<file path="src/rtl/cache_pkg.sv">
// Shared types and geometry of the set-associative cache miss path.
// Holds default field widths, the refill FSM state encoding and the address layout.
package cache_pkg;

    localparam int CL_TAG_SIZE       = 5;
    localparam int CL_INDEX_SIZE     = 8;
    localparam int CL_CHANNEL_SIZE   = 2;
    localparam int CL_WORD_SIZE      = 2;
    localparam int CL_DATA_WIDTH     = 16;
    localparam int CL_WORDS_PER_LINE = 2 ** CL_WORD_SIZE;
    localparam int CL_ADDR_SIZE      = CL_TAG_SIZE + CL_INDEX_SIZE + CL_WORD_SIZE;

    typedef enum logic [2:0] {
        ST_IDLE     = 3'd0,
        ST_FLUSH_RD = 3'd1,
        ST_FLUSH_WR = 3'd2,
        ST_FILL_RD  = 3'd3,
        ST_FILL_WR  = 3'd4,
        ST_COMMIT   = 3'd5,
        ST_DONE     = 3'd6
    } state_e;

    // Main-memory word address: tag in the MSBs, then set index, then word-in-line.
    function automatic logic [CL_ADDR_SIZE-1:0] compose_addr(
        input logic [CL_TAG_SIZE-1:0]   tag,
        input logic [CL_INDEX_SIZE-1:0] index,
        input logic [CL_WORD_SIZE-1:0]  word
    );
        return {tag, index, word};
    endfunction

endpackage

</file>
<file path="src/rtl/cache_mem_port.sv">
// Main-memory handshake: presents a transfer while the refill FSM asks for one,
// holds it until ack and forces one idle cycle after every completed transfer.
module cache_mem_port #(
    parameter int ADDR_SIZE  = 15,
    parameter int DATA_WIDTH = 16
) (
    input  logic                  clk,
    input  logic                  not_reset,
    input  logic                  xfer_valid_i,
    input  logic                  xfer_we_i,
    input  logic [ADDR_SIZE-1:0]  xfer_addr_i,
    input  logic [DATA_WIDTH-1:0] xfer_wdata_i,
    output logic                  xfer_done_o,
    output logic                  mem_req_o,
    output logic                  mem_we_o,
    output logic [ADDR_SIZE-1:0]  mem_addr_o,
    output logic [DATA_WIDTH-1:0] mem_wdata_o,
    input  logic                  mem_ack_i
);

    logic gap_q;

    always_ff @(posedge clk or negedge not_reset) begin
        if (!not_reset) begin
            gap_q <= 1'b0;
        end else begin
            gap_q <= xfer_done_o;
        end
    end

    // Request is decoded from FSM state, so an async reset drops it at once.
    assign mem_req_o   = xfer_valid_i & ~gap_q;
    assign xfer_done_o = mem_req_o & mem_ack_i;
    assign mem_we_o    = mem_req_o & xfer_we_i;
    assign mem_addr_o  = mem_req_o ? xfer_addr_i : '0;
    assign mem_wdata_o = (mem_req_o & xfer_we_i) ? xfer_wdata_i : '0;

endmodule

</file>
<file path="src/rtl/cache_line_refill_unit.sv">
// Cache miss engine: optional write-back of the FIFO victim line, word-by-word refill
// from main memory, then a one-cycle tag commit and a one-cycle completion pulse.
module cache_line_refill_unit #(
    parameter int TAG_SIZE     = cache_pkg::CL_TAG_SIZE,
    parameter int INDEX_SIZE   = cache_pkg::CL_INDEX_SIZE,
    parameter int CHANNEL_SIZE = cache_pkg::CL_CHANNEL_SIZE,
    parameter int WORD_SIZE    = cache_pkg::CL_WORD_SIZE,
    parameter int DATA_WIDTH   = cache_pkg::CL_DATA_WIDTH,
    parameter int ADDR_SIZE    = TAG_SIZE + INDEX_SIZE + WORD_SIZE
) (
    input  logic                    clk,
    input  logic                    not_reset,
    input  logic                    miss_req,
    input  logic [TAG_SIZE-1:0]     miss_tag,
    input  logic [INDEX_SIZE-1:0]   miss_index,
    input  logic                    need_use_fifo,
    input  logic [CHANNEL_SIZE-1:0] fifo_channel,
    input  logic [TAG_SIZE-1:0]     fifo_tag_for_flush,
    input  logic                    victim_dirty,
    output logic                    busy,
    output logic                    done,
    output logic                    rewrite_tag,
    output logic                    line_rd_en,
    input  logic [DATA_WIDTH-1:0]   line_rd_data,
    output logic                    line_wr_en,
    output logic [CHANNEL_SIZE-1:0] line_channel,
    output logic [WORD_SIZE-1:0]    line_word,
    output logic [DATA_WIDTH-1:0]   line_wr_data,
    output logic                    mem_req,
    output logic                    mem_we,
    output logic [ADDR_SIZE-1:0]    mem_addr,
    output logic [DATA_WIDTH-1:0]   mem_wdata,
    input  logic                    mem_ack,
    input  logic [DATA_WIDTH-1:0]   mem_rdata
);

    import cache_pkg::*;

    state_e                  state_q, state_d;
    logic [WORD_SIZE-1:0]    word_q, word_d;
    logic [TAG_SIZE-1:0]     tag_q, tag_d;
    logic [TAG_SIZE-1:0]     victim_tag_q, victim_tag_d;
    logic [INDEX_SIZE-1:0]   index_q, index_d;
    logic [CHANNEL_SIZE-1:0] channel_q, channel_d;
    logic [DATA_WIDTH-1:0]   data_q, data_d;
    logic                    cap_q, cap_d;

    logic                    flush_needed;
    logic                    last_word;
    logic                    xfer_valid;
    logic                    xfer_we;
    logic                    xfer_done;
    logic [ADDR_SIZE-1:0]    xfer_addr;

    assign flush_needed = need_use_fifo & victim_dirty;
    assign last_word    = &word_q;

    always_ff @(posedge clk or negedge not_reset) begin
        if (!not_reset) begin
            state_q      <= ST_IDLE;
            word_q       <= '0;
            tag_q        <= '0;
            victim_tag_q <= '0;
            index_q      <= '0;
            channel_q    <= '0;
            data_q       <= '0;
            cap_q        <= 1'b0;
        end else begin
            state_q      <= state_d;
            word_q       <= word_d;
            tag_q        <= tag_d;
            victim_tag_q <= victim_tag_d;
            index_q      <= index_d;
            channel_q    <= channel_d;
            data_q       <= data_d;
            cap_q        <= cap_d;
        end
    end

    // The victim word arrives one cycle after the line read, so the first FLUSH_WR
    // cycle only captures it and the write request starts on the following cycle.
    assign xfer_valid = (state_q == ST_FILL_RD) | ((state_q == ST_FLUSH_WR) & ~cap_q);
    assign xfer_we    = (state_q == ST_FLUSH_WR);
    assign xfer_addr  = xfer_we ? {victim_tag_q, index_q, word_q} : {tag_q, index_q, word_q};

    always_comb begin
        state_d      = state_q;
        word_d       = word_q;
        tag_d        = tag_q;
        victim_tag_d = victim_tag_q;
        index_d      = index_q;
        channel_d    = channel_q;
        data_d       = data_q;
        cap_d        = 1'b0;
        busy         = 1'b1;
        done         = 1'b0;
        rewrite_tag  = 1'b0;
        line_rd_en   = 1'b0;
        line_wr_en   = 1'b0;

        unique case (state_q)
            ST_IDLE: begin
                busy = 1'b0;
                if (miss_req) begin
                    tag_d        = miss_tag;
                    index_d      = miss_index;
                    channel_d    = fifo_channel;
                    victim_tag_d = fifo_tag_for_flush;
                    word_d       = '0;
                    state_d      = flush_needed ? ST_FLUSH_RD : ST_FILL_RD;
                end
            end
            ST_FLUSH_RD: begin
                line_rd_en = 1'b1;
                cap_d      = 1'b1;
                state_d    = ST_FLUSH_WR;
            end
            ST_FLUSH_WR: begin
                if (cap_q) begin
                    data_d = line_rd_data;
                end else if (xfer_done) begin
                    word_d  = word_q + 1'b1;
                    state_d = last_word ? ST_FILL_RD : ST_FLUSH_RD;
                end
            end
            ST_FILL_RD: begin
                if (xfer_done) begin
                    data_d  = mem_rdata;
                    state_d = ST_FILL_WR;
                end
            end
            ST_FILL_WR: begin
                line_wr_en = 1'b1;
                word_d     = word_q + 1'b1;
                state_d    = last_word ? ST_COMMIT : ST_FILL_RD;
            end
            ST_COMMIT: begin
                rewrite_tag = 1'b1;
                state_d     = ST_DONE;
            end
            ST_DONE: begin
                done    = 1'b1;
                state_d = ST_IDLE;
            end
            default: begin
                busy    = 1'b0;
                state_d = ST_IDLE;
            end
        endcase
    end

    assign line_channel = channel_q;
    assign line_word    = word_q;
    assign line_wr_data = data_q;

    cache_mem_port #(
        .ADDR_SIZE  (ADDR_SIZE),
        .DATA_WIDTH (DATA_WIDTH)
    ) u_mem_port (
        .clk          (clk),
        .not_reset    (not_reset),
        .xfer_valid_i (xfer_valid),
        .xfer_we_i    (xfer_we),
        .xfer_addr_i  (xfer_addr),
        .xfer_wdata_i (data_q),
        .xfer_done_o  (xfer_done),
        .mem_req_o    (mem_req),
        .mem_we_o     (mem_we),
        .mem_addr_o   (mem_addr),
        .mem_wdata_o  (mem_wdata),
        .mem_ack_i    (mem_ack)
    );

endmodule
</file>
<file path="config.mk">
export PLATFORM = asap7
export DESIGN_NAME = cache_line_refill_unit
export DESIGN_NICKNAME = d
export VERILOG_FILES = /design/src/rtl/cache_pkg.sv /design/src/rtl/cache_mem_port.sv /design/src/rtl/cache_line_refill_unit.sv
export SDC_FILE = /design/constraint.sdc
export NUM_CORES = 1
export LEC_CHECK = 0
export ABC_AREA = 1
export BUFFER_PORTS_ARGS = -buffer_cell BUFx2_ASAP7_75t_R
export CORE_ASPECT_RATIO = 0.7
export CORE_MARGIN = 1
export CORE_UTILIZATION = 46
export CORNER = TC
export CTS_BUF_LIST = BUFx4_ASAP7_75t_R BUFx8_ASAP7_75t_R
export CTS_CLUSTER_DIAMETER = 50
export CTS_CLUSTER_SIZE = 20
export DETAILED_ROUTE_END_ITERATION = 8
export PLACE_DENSITY = 0.75
export SETUP_SLACK_MARGIN = 5.0
export SKIP_CTS_REPAIR_TIMING = 1
export SLEW_MARGIN = 20
export SYNTH_ARGS = -nofsm -noshare
export SYNTH_HDL_FRONTEND = slang
export SYNTH_SLANG_ARGS = --single-unit
</file>
<file path="constraint.sdc">
# times in ps, capacitances in fF
create_clock -name clk -period 660 [get_ports clk]
set_input_delay 99 -clock clk [delete_from_list [all_inputs] [get_ports clk]]
set_output_delay 99 -clock clk [all_outputs]
set_load 3 [all_outputs]
</file>
### Yosys cells after proc, flatten, opt, wreduce, memory -nomap -nowiden

Index checks and enable logic that the tools add are counted.

* bits in registers: 43

* $add $sub $neg: 1
* equality and inequality tests: 11
* muxes and demuxes: 23
* bitwise gates (word level): 8
* reductions and logical operators: 9

Operators with widths (number)
* $mux 16: 3
* $pmux 16 s2: 1
* $mux 15: 2
* $pmux 3 s6: 1
* $mux 3: 5
* $mux 2: 5
* $eq 3x3->1 const B: 3
* $ne 2x2->1 const B: 4
* $reduce_and 4->1: 2
* $eq 3x2->1 const B: 2
* $pmux 2 s3: 1
* $reduce_or 6->1: 1
* $and 1x1->1: 5
* $mux 1: 5
* $reduce_and 2->1: 2
* $eq 3x1->1 const B: 1
* $logic_not 3->1: 1
* $reduce_and 3->1: 1
* $reduce_bool 3->1: 1
* $add 2x1->2 const B: 1
* $ne 2x1->1 const B: 1
* $not 1->1: 2
* $reduce_bool 2->1: 1
* $or 1x1->1: 1

### Depth between registers and ports, before layout

Gate-level depths: netlist (run 1).

* word-level depth: 8
* gate-level depth with buffers: 10
* gate-level depth less buffers: 6

### Modules after synthesis

Synthesis (run 1) repeated with hierarchy kept, for this count alone.

* cell total of the unflattened synthesis: 317
* area, all modules: 43.332 µm²

By module, submodules not included
* cache_line_refill_unit: instances 1, cells each 257, area an instance 35.969 µm², sequential area each 15.921 µm²
* cache_mem_port: instances 1, cells each 60, area an instance 7.363 µm², sequential area each 0.379 µm²

### Worst setup path before layout (run 1)

OpenSTA, ideal clock, no wires.

* kind: register -> output
* start point: reg state_q[2]
* end point: out mem_addr[10]
* arrival: 250.8 ps
* data required time: 561.0 ps
* path slack: 310.2 ps
* stages on the path, launching flop included: 7
* path buffers: 2
* cell sequence: DFFASRHQNx1 -> BUFx2 -> NAND3x2 -> INVx2 -> BUFx3 -> NOR2x1 -> OA21x2

* word-level cells in the longest chain between the ends: 5

RTL lines
* start, declared: RTL line cache_line_refill_unit.sv:39 `state_e state_q, state_d;`
* start signal, assigned: RTL line cache_line_refill_unit.sv:69 `state_q <= state_d;`
* $eq 3x2->1: RTL line cache_line_refill_unit.sv:82, cache_line_refill_unit.sv:83
* $and 1x1->1: RTL line cache_line_refill_unit.sv:82 `assign xfer_valid = (state_q == ST_FILL_RD) | ((state_q == ST_FLUSH_WR) & ~cap_q);`
* $or 1x1->1: RTL line cache_line_refill_unit.sv:82
* $and 1x1->1: RTL line cache_mem_port.sv:32 `assign mem_req_o = xfer_valid_i & ~gap_q;`
* $mux 15 (*): RTL line cache_mem_port.sv:35 `assign mem_addr_o = mem_req_o ? xfer_addr_i : '0;`
* end, declared: RTL line cache_line_refill_unit.sv:31 `output logic [ADDR_SIZE-1:0] mem_addr,`

Mark *: on every way between the ends. The rest lies on a longest branch, timed or not.

### Worst setup path after layout (run 1)

* start point: reg state_q[2]
* end point: out mem_wdata[10]

* word-level cells in the longest chain between the ends: 6

RTL lines
* $eq 3x2->1: RTL line cache_line_refill_unit.sv:82, cache_line_refill_unit.sv:83
* $and 1x1->1: RTL line cache_line_refill_unit.sv:82
* $or 1x1->1: RTL line cache_line_refill_unit.sv:82
* $and 1x1->1: RTL line cache_mem_port.sv:32
* $and 1x1->1 (*): RTL line cache_mem_port.sv:36 `assign mem_wdata_o = (mem_req_o & xfer_we_i) ? xfer_wdata_i : '0;`
* $mux 16 (*): RTL line cache_mem_port.sv:36
* end, declared: RTL line cache_line_refill_unit.sv:32 `output logic [DATA_WIDTH-1:0] mem_wdata,`

Marks and branches as above.

==> results of run 1 <==
kinds of logic after synthesis:
group,count (synthesis)
flip-flops,43
other,1
AND/OR/NAND/NOR,88
AO/OA/AOI/OAI,108
buffers and inverters,51
power by group:
part,internal (mW),total [mW],switching [mW]
combinational,0.143,0.381,0.238
sequential,0.131,0.163,0.0324
clock,0.0175,0.0428,0.0253
cell type report:
type	count	area (um^2)	share of cell area (%)
tap	56	1.63	3.20
clock buffer	6	0.612	1.20
clock inverter	2	0.146	0.285
timing repair buffer	117	8.56	16.8
multi-input combinational	196	20.4	40.0
tie	43	1.88	3.68
sequential	43	16.3	31.9
inverter	31	1.52	2.97
state kept, by name, indices dropped and copies added, names as in the netlist:
signal            cells
line_word             2
index_q               8
cap_q                 1
line_wr_data         16
u_mem_port.gap_q      1
tag_q                 5
state_q               3
victim_tag_q          5
line_channel          2
worst min-delay path: stages:
cell,delay [ps]
BUFx2,16
OAI21x1,12
OAI21x1,8
final timing paths:
| path | endpoint |
|---|---|
| setup / recovery | mem_wdata[10] |
| hold / removal | line_wr_data[4] |
| setup reg to reg | line_wr_data[6] |
| hold reg to reg | line_wr_data[3] |
| max in group asynchronous | line_wr_data[12] |
| min in group asynchronous | tag_q[2] |
cell usage in the layout (no fill, tap or decap), types with 18 or more instances in the layout:
master       instances
AND3x1              18
AO21x1              21
BUFx2              115
DFFASRHQNx1         43
INVx1               26
NAND2x1             25
NOR2x1              27
OA21x2              24
OAI21x1             57
TIEHIx1             43
stage by stage:
stage	worst slack (ps)	hold slack, ps	total power [mW]	std cells	cell area (um^2)
6_report	138	57.8	0.587	494	51.1
5_1_grt	121	56.1	0.612	494	51.1
3_3_place_gp	208	68.0	0.544	486	50.3
4_1_cts	138	59.3	0.590	494	51.1
2_1_floorplan	310	71.2	0.490	333	42.3
3_5_place_dp	203	68.5	0.549	486	50.3
layer usage:
| layer | GRT usage [%] | part of all wire [%] | vias to the layer above | routed length, um |
|---|---|---|---|---|
| M1 | - | - | 1206 | - |
| M2 | 19.0 | 38 | 1653 | 335 |
| M3 | 15.2 | 43 | 219 | 385 |
| M4 | 3.57 | 10 | 74 | 91 |
| M5 | 4.44 | 8.2 | 0 | 73 |
| M6 | 0 | 0 | 0 | 0 |
| M7 | 0 | 0 | - | 0 |
==> impl_metrics.tcl, run 1 <==
set metrics [dict create \
    status "finished, final reports clean" \
    critPathBufInv 2 \
    dieHeight_um 9.85 \
    drcViolationCount 0 \
    r2r_setup_slack_ps 245 \
    cp_slowest_stage_delay_ps 134 \
    peakVddDrop_mv 3.60 \
    wl_per_cell_um 1.79 \
    async_flop_share_pct 100 \
    design.core.area_um2 84.5 \
    synth_comb_area_leader "compound AO/OA/AOI/OAI gates" \
    worst_slew_pin_slew_ps 207 \
    maxSlewViolCount 0 \
    clk_pin_slew_ps 28 \
    critPathLaunch "state_q[2]" \
    dp.final_hpwl_um 679 \
    cpLargestDelayFamily "simple AND/OR/NAND/NOR gates" \
    postSynthCellCount 291 \
    holdPathStages 3 \
    start_util_pct 47.9 \
    crit_type "reg -> out" \
    finalSetupViolCount 0 \
    fillers 486 \
    synth.area.top_cells "DFFASRHQNx1 (40%), OAI21x1 (16%), OA21x2 (6.1%), NOR2x1 (5.8%), NAND2x1 (5.4%)" \
    via_count 3152 \
    synth-simple-area-share_pct 21.3 \
    drtIter0Drc 74 \
    cts_max_level 2 \
    clock_tree.root_cell "BUFx4" \
    cp-start-kind "register" \
    synth_area_um2 40.5 \
    end_kind "output port" \
    ant_nets 0 \
    cts_buffers 5 \
    crit_cells 4 \
    crit_path_top_delay_cell "DFFASRHQNx1" \
    io_buffer_count 115 \
    gr-usage-all-layers_pct 8.51 \
    finClkSkew_ps 5.20 \
    r2r_start "state_q[2]" \
    ys.flop_type "DFFASRHQNx1" \
    synth_common_cells "OAI21x1 (57), DFFASRHQNx1 (43), NOR2x1 (27), INVx1 (26), NAND2x1 (25)" \
    grt_max_degree 44 \
    p_leak_nw 34.7 \
    dieArea_um2 130 \
    post-route-util_pct 60.4 \
    max_cap_violations 0 \
    synth_seq_cells 43 \
    drtPass1Iterations 3 \
    synth_xor_xnor_area_share_pct 0 \
    power_density_nw_per_um2 11500 \
    r2r_cells 4 \
    yosysSeqAreaShare_pct 40.3 \
    finalNetCount 495 \
    rows 28 \
    final.min_clock_period_ps 522 \
    fmax_ghz 1.92 \
    grt_overflow_total 0 \
    ys_types 29 \
    routed_wl_um 886 \
    clock_latency_ps 58 \
    crit_chain "NAND3x2 > INVx2 > AND3x4 > BUFx2" \
    grt_pass1_wl_mm 1.43 \
    synth_adder_area_share_pct 0 \
    hold_viol 0 \
    diodes 0 \
    synth_top_area_share_pct 40.3 \
    synth_compound_area_share_pct 29.2 \
    viasPerCell 6.38 \
    die_x_um 13.2 \
    synth.avg_cell_area_um2 0.139 \
    cp.required_ps 561 \
    period_share_pct 79.1 \
    synth_warnings 1 \
    path_max_fanout 24 \
    min_from "mem_rdata[4]" \
    hold_class "in -> reg" \
    grt_pass1_vias 3015 \
    area_delta_synth_final_pct 26.2 \
    synth_most_common_cell "OAI21x1" \
    synth_area_leader_cell "DFFASRHQNx1" \
    tritoncts "built" \
    crit_arrival_ps 423 \
    slew-limit-headroom_pct 35.4 \
    cts_max_path_buffers 2 \
    ioPinCount 116 \
    drive_gt1_share_pct 37.9 \
    tns_ps 0 \
    routabilityCongestion 0.566 \
    clock_sinks 43 \
    rsz0062_at_grt "false" \
]
(Power assumes the default switching activity.)
==> run 2: changes to the inputs <==
--- a/config.mk
+++ b/config.mk
@@ -5,7 +5,7 @@
 export SDC_FILE = /design/constraint.sdc
 export NUM_CORES = 1
 export LEC_CHECK = 0
-export ABC_AREA = 1
+export ABC_AREA = 0
 export BUFFER_PORTS_ARGS = -buffer_cell BUFx2_ASAP7_75t_R
 export CORE_ASPECT_RATIO = 0.7
 export CORE_MARGIN = 1
@@ -15,7 +15,7 @@
 export CTS_CLUSTER_DIAMETER = 50
 export CTS_CLUSTER_SIZE = 20
 export DETAILED_ROUTE_END_ITERATION = 8
-export PLACE_DENSITY = 0.75
+export PLACE_DENSITY = 0.79
 export SETUP_SLACK_MARGIN = 5.0
 export SKIP_CTS_REPAIR_TIMING = 1
 export SLEW_MARGIN = 20
==> constraint.sdc (replaced) <==
# times in ps, capacitances in fF
create_clock -name clk -period 450 [get_ports clk]
set_input_delay 67.5 -clock clk [delete_from_list [all_inputs] [get_ports clk]]
set_output_delay 67.5 -clock clk [all_outputs]
set_load 3 [all_outputs]
==> impl_metrics.tcl, run 2 <==
set metrics [dict create \
    ioPinCount 116 \
    end_kind "output port" \
    peakVddDrop_mv 6.28 \
    cts_max_path_buffers 2 \
    worst_slew_pin_slew_ps 191 \
    clock_sinks 43 \
    max_cap_violations 0 \
    design.core.area_um2 77.6 \
    holdPathStages 2 \
    tns_ps 0 \
    grt_max_degree 44 \
    synth_adder_area_share_pct 0 \
    synth_top_area_share_pct 44.4 \
    viasPerCell 5.99 \
    r2r_cells 5 \
    synth_area_leader_cell "DFFASRHQNx1" \
    period_share_pct 92.1 \
    whs_ps 26.4 \
    m2_usage_pct 17.8 \
    hold_viol 0 \
    cts_buffers 5 \
    diodes 0 \
    finalSetupViolCount 0 \
    dieHeight_um 9.48 \
    dp.cells 480 \
    dieArea_um2 120 \
    synth_warnings 1 \
    hold_class "in -> reg" \
    final.min_clock_period_ps 414 \
    cp.required_ps 383 \
    ys.flop_type "DFFASRHQNx1" \
    finalNetCount 491 \
    synth_most_common_cell "NOR2x1" \
    layout.cells.non_filler 488 \
    cp-start-kind "register" \
    status "finished, final reports clean" \
    gr-usage-m4_pct 2.89 \
    synth_seq_cells 43 \
    maxSlewViolCount 0 \
    drcViolationCount 0 \
    tritoncts "built" \
    crit_arrival_ps 347 \
    crit_path_top_delay_cell "DFFASRHQNx1" \
    gr-usage-all-layers_pct 8.13 \
    area_delta_synth_final_pct 31.1 \
    routed_wl_um 768 \
    finClkSkew_ps 3.45 \
    grt_busiest_layer "M2" \
    routabilityCongestion 0.535 \
    fin_total_pwr_mw 0.861 \
    cts_max_level 2 \
    fmax_ghz 2.41 \
    synth_comb_area_leader "simple AND/OR/NAND/NOR gates" \
    synth-simple-area-share_pct 27.8 \
    grt_pass1_wl_mm 1.27 \
    synth.area.top_cells "DFFASRHQNx1 (44%), NOR2x1 (11%), AO21x1 (9.5%), NAND2x1 (6.4%), OA21x2 (5.8%)" \
    crit_type "reg -> out" \
    async_flop_share_pct 100 \
    grt_pass1_vias 2849 \
    gr-usage-m3_pct 14.5 \
    largest_reg_flops 16 \
    drive_gt1_share_pct 42.4 \
    wl_per_cell_um 1.57 \
    synth_common_cells "NOR2x1 (47), DFFASRHQNx1 (43), AO21x1 (40), INVx1 (32), NAND2x1 (27)" \
    synth.avg_cell_area_um2 0.131 \
    io_buffer_count 115 \
    drtIter0Drc 123 \
    crit_chain "INVx1 > OR5x1 > BUFx3 > NOR2x1 > BUFx2" \
    grt_overflow_total 0 \
    die_x_um 12.7 \
    rows 27 \
    clock_latency_ps 57 \
    final_cell_mix "BUFx2 (115), NOR2x1 (47), DFFASRHQNx1 (43), TIEHIx1 (43), AO21x1 (40)" \
    clock_tree.root_cell "BUFx4" \
    dp.final_hpwl_um 592 \
    synth_xor_xnor_area_share_pct 0.437 \
    synth_area_um2 36.7 \
    rsz0062_at_grt "false" \
    path_max_fanout 17 \
    power_density_nw_per_um2 17900 \
    final_common_cell "BUFx2" \
    start_util_pct 47.4 \
    ant_nets 0 \
    ys_types 26 \
    postSynthCellCount 280 \
    drtPass1Iterations 3 \
    p_leak_nw 33.0 \
    via_count 2922 \
    yosysSeqAreaShare_pct 44.4 \
    clk_pin_slew_ps 26 \
    slew-limit-headroom_pct 40.2 \
    cp_slowest_stage_delay_ps 103 \
    synth_compound_area_share_pct 18.7 \
]
## run 2: cell types whose count changed after synthesis, sizes merged, moves of 5 or more
cell	delta
AND2	+18
BUF	-5
NOR2	+18
AND3	-11
OAI21	-57
AO21	+19
OA211	+5
## run 2: kinds of logic after synthesis
kind of cell,Yosys count
simple gates,114
buf+inv,50
xor+xnor,1
compound gates,71
flops,43
other cells,1
## run 2: layout make-up
type,count,area (um^2)
fillers,462,29.4
multi-input cells,186,17.2
flip-flops and latches,43,16.3
repair buffers,119,8.73
tie cells,43,1.88
inverters,35,1.62
well taps,54,1.57
clock buffers,6,0.685
clock inverters,2,0.131
## run 2: final timing paths
kind	start	end	slack [ps]
max in group asynchronous	not_reset	line_channel[0]	366
worst max-delay path	state_q[0]	mem_wdata[3]	36
min in group asynchronous	not_reset	line_wr_data[11]	42
worst min-delay path	miss_tag[1]	tag_q[1]	26
worst min register to register	line_wr_data[1]	line_wr_data[1]	76
worst max register to register	state_q[2]	index_q[3]	133
## run 2: through the flow
| stage | utilization, % | worst slack, ps | area (um^2) |
|---|---|---|---|
| 4_1_cts | 62.1 | 37.9 | 48.2 |
| 5_1_grt | 62.1 | 19.5 | 48.2 |
| 6_report | 62.1 | 35.5 | 48.2 |
| 3_5_place_dp | 61.0 | 104 | 47.3 |
| 2_1_floorplan | - | 158 | 38.6 |
| 3_3_place_gp | 61.0 | 110 | 47.3 |
## run 2: worst max-delay path, delay by kind of cell (launching register included)
family | cells | cell delay [ps]
buffers and inverters | 3 | 110
DFF | 1 | 103
and+or+nand+nor | 2 | 68
## run 2: routing by layer
metal | share of wire, % | vias to the layer above | routed length [um]
M1 | - | 1150 | -
M2 | 38 | 1498 | 290
M3 | 43 | 196 | 331
M4 | 9.5 | 78 | 73
M5 | 9.4 | 0 | 72
M6 | 0 | 0 | 0
M7 | 0 | - | 0
## run 2: power breakdown
part | total, mW | leakage, nW | switching [mW] | internal [mW]
Combinational | 0.542 | 24.4 | 0.292 | 0.250
Clock | 0.0654 | 0.964 | 0.0364 | 0.0290
Sequential | 0.254 | 7.58 | 0.0583 | 0.195
Total | 0.861 | 33.0 | 0.386 | 0.475
==> run 3: changes to the inputs <==
--- a/config.mk
+++ b/config.mk
@@ -5,9 +5,8 @@
 export SDC_FILE = /design/constraint.sdc
 export NUM_CORES = 1
 export LEC_CHECK = 0
-export ABC_AREA = 0
+export ABC_AREA = 1
 export BUFFER_PORTS_ARGS = -buffer_cell BUFx2_ASAP7_75t_R
-export CORE_ASPECT_RATIO = 0.7
 export CORE_MARGIN = 1
 export CORE_UTILIZATION = 46
 export CORNER = TC
@@ -15,7 +14,7 @@
 export CTS_CLUSTER_DIAMETER = 50
 export CTS_CLUSTER_SIZE = 20
 export DETAILED_ROUTE_END_ITERATION = 8
-export PLACE_DENSITY = 0.79
+export PLACE_DENSITY = 0.78
 export SETUP_SLACK_MARGIN = 5.0
 export SKIP_CTS_REPAIR_TIMING = 1
 export SLEW_MARGIN = 20
==> impl_metrics.tcl, run 3 (synthesis gave the netlist of run 1 again) <==
set metrics [dict create \
    clock_tree.root_cell "BUFx4" \
    slew-limit-headroom_pct 39.6 \
    maxSlewViolCount 0 \
    wl_m2_um 292 \
    cp-start-kind "register" \
    clock_sinks 43 \
    finClkSkew_ps 3.77 \
    power_density_nw_per_um2 16800 \
    pwr-share-clk_pct 7.0 \
    routabilityCongestion 0.547 \
    drtPass1Iterations 2 \
    fmax_ghz 2.32 \
    drive_gt1_share_pct 38.6 \
    dieHeight_um 11.4 \
    p_switching_mw 0.436 \
    via_count 3181 \
    routed_wl_um 863 \
    r2r_start "state_q[1]" \
    status "finished, final reports clean" \
    dieArea_um2 130 \
    final_cell_mix "BUFx2 (115), OAI21x1 (57), DFFASRHQNx1 (43), TIEHIx1 (43), NOR2x1 (27)" \
    clk_pin_slew_ps 27 \
    min_from "miss_index[7]" \
    die_x_um 11.4 \
    power_frac_comb_pct 66.2 \
    p_leak_nw 35.3 \
    grt_pass1_vias 2998 \
    tns_ps 0 \
    final.min_clock_period_ps 430 \
    wl_m3_um 406 \
    fillers 486 \
    finalSetupViolCount 0 \
    seqPwrFrac_pct 26.8 \
    worst_slack_ps 19.5 \
    rsz0062_at_grt "false" \
    drtIter0Drc 27 \
    reg2reg_to "line_wr_data[5]" \
    start_util_pct 47.2 \
    grt_max_degree 44 \
    final_common_cell "BUFx2" \
    hold_viol 0 \
    drcViolationCount 0 \
    layout.cells.non_filler 511 \
    grt_pass1_wl_mm 1.37 \
    hold_class "in -> reg" \
    cts_buffers 5 \
    dp.final_hpwl_um 680 \
    design.core.area_um2 85.8 \
    r2r_setup_slack_ps 121 \
    max_cap_violations 0 \
    area_delta_synth_final_pct 28.1 \
    r2r_cells 6 \
    end_kind "output port" \
    crit_type "reg -> out" \
    peakVddDrop_mv 3.65 \
    finalNetCount 500 \
    grt_overflow_total 0 \
    worst_slew_pin_slew_ps 193 \
    cts_max_path_buffers 2 \
    crit_arrival_ps 363 \
    io_buffer_count 115 \
    cts_max_level 2 \
    ioPinCount 116 \
    multiInputGateArea_um2 20.4 \
    diodes 0 \
    holdPathStages 2 \
    gr-usage-all-layers_pct 8.21 \
    dpl_worst_slack_ps 71.9 \
    ant_nets 0 \
    cp.required_ps 383 \
    wl_per_cell_um 1.69 \
    viasPerCell 6.23 \
    rows 34 \
    clock_latency_ps 57 \
    path_max_fanout 24 \
    holdPathEnd "index_q[7]" \
    swShare_pct 50.2 \
    largest_reg_flops 16 \
    tritoncts "built" \
    period_share_pct 95.7 \
    seqCellArea_um2 16.3 \
    dp.cells 501 \
    internal-power_mw 0.433 \
    wl_m4_um 113 \
]
==> run 3: cell types whose count changed in the layout (fill, tap and decap cells not counted), sizes merged, moves of 5 or more <==
cell,before,now
OA211,5,0
OAI21,0,57
AO21,40,21
AND2,23,5
NOR2,47,29
AND3,8,19
==> run 3: worst max-delay path by stage <==
| stage | from | endpoint | slack (ps) | cells past startpoint |
|---|---|---|---|---|
| 2_1_floorplan | state_q[2] | mem_addr[10] | 132 | 6 |
| 3_3_place_gp | state_q[0] | mem_wdata[10] | 77 | 4 |
| 3_5_place_dp | state_q[0] | mem_wdata[10] | 72 | 4 |
| 4_1_cts | state_q[0] | mem_wdata[10] | 7 | 4 |
| 5_1_grt | state_q[1] | mem_wdata[10] | 7 | 5 |
| 6_report | state_q[1] | mem_wdata[10] | 20 | 5 |
==> run 3: cell type report <==
| cell class | count | share of cell area [%] |
|---|---|---|
| clock buffer | 5 | 0.984 |
| clock inverter | 3 | 0.450 |
| inverter | 31 | 2.92 |
| multi-input combinational | 196 | 39.4 |
| sequential | 43 | 31.4 |
| tap | 68 | 3.82 |
| tie | 43 | 3.63 |
| timing repair buffer | 122 | 17.4 |
==> run 3: metrics by stage <==
step / utilization, % / cell area, um^2 / total power [mW] / hold WS, ps
6_report: 60.5 / 51.8 / 0.869 / 28.6
5_1_grt: 60.5 / 51.8 / 0.903 / 27.2
4_1_cts: 60.3 / 51.7 / 0.870 / 28.8
2_1_floorplan: - / 42.3 / 0.718 / 46.3
3_5_place_dp: 59.4 / 50.9 / 0.810 / 69.0
3_3_place_gp: 59.4 / 50.9 / 0.803 / 67.9
==> run 3: power by group through the flow <==
| stage | logic, mW | registers [mW] | clock network, mW |
|---|---|---|---|
| 3_3_place_gp | 0.563 | 0.240 | 0 |
| 5_1_grt | 0.603 | 0.236 | 0.0646 |
| 3_5_place_dp | 0.570 | 0.240 | 0 |
| 6_report | 0.575 | 0.233 | 0.0609 |
| 4_1_cts | 0.571 | 0.237 | 0.0621 |
| 2_1_floorplan | 0.493 | 0.225 | 0 |
==> run 3: worst max-delay path, stage by stage, from the launching register on <==
cell,delay (ps)
DFFASRHQNx1,108
INVx8,19
NAND3x2,37
INVx2,62
AND3x4,53
BUFx2,24
==> run 3: per-layer routing <==
metal  part of all wire [%]  global-route usage [%]
M2                       34                    17.6
M3                       47                    16.0
M4                       13                    3.35
M5                      5.9                    3.41
M6                        0                       0
M7                        0                       0
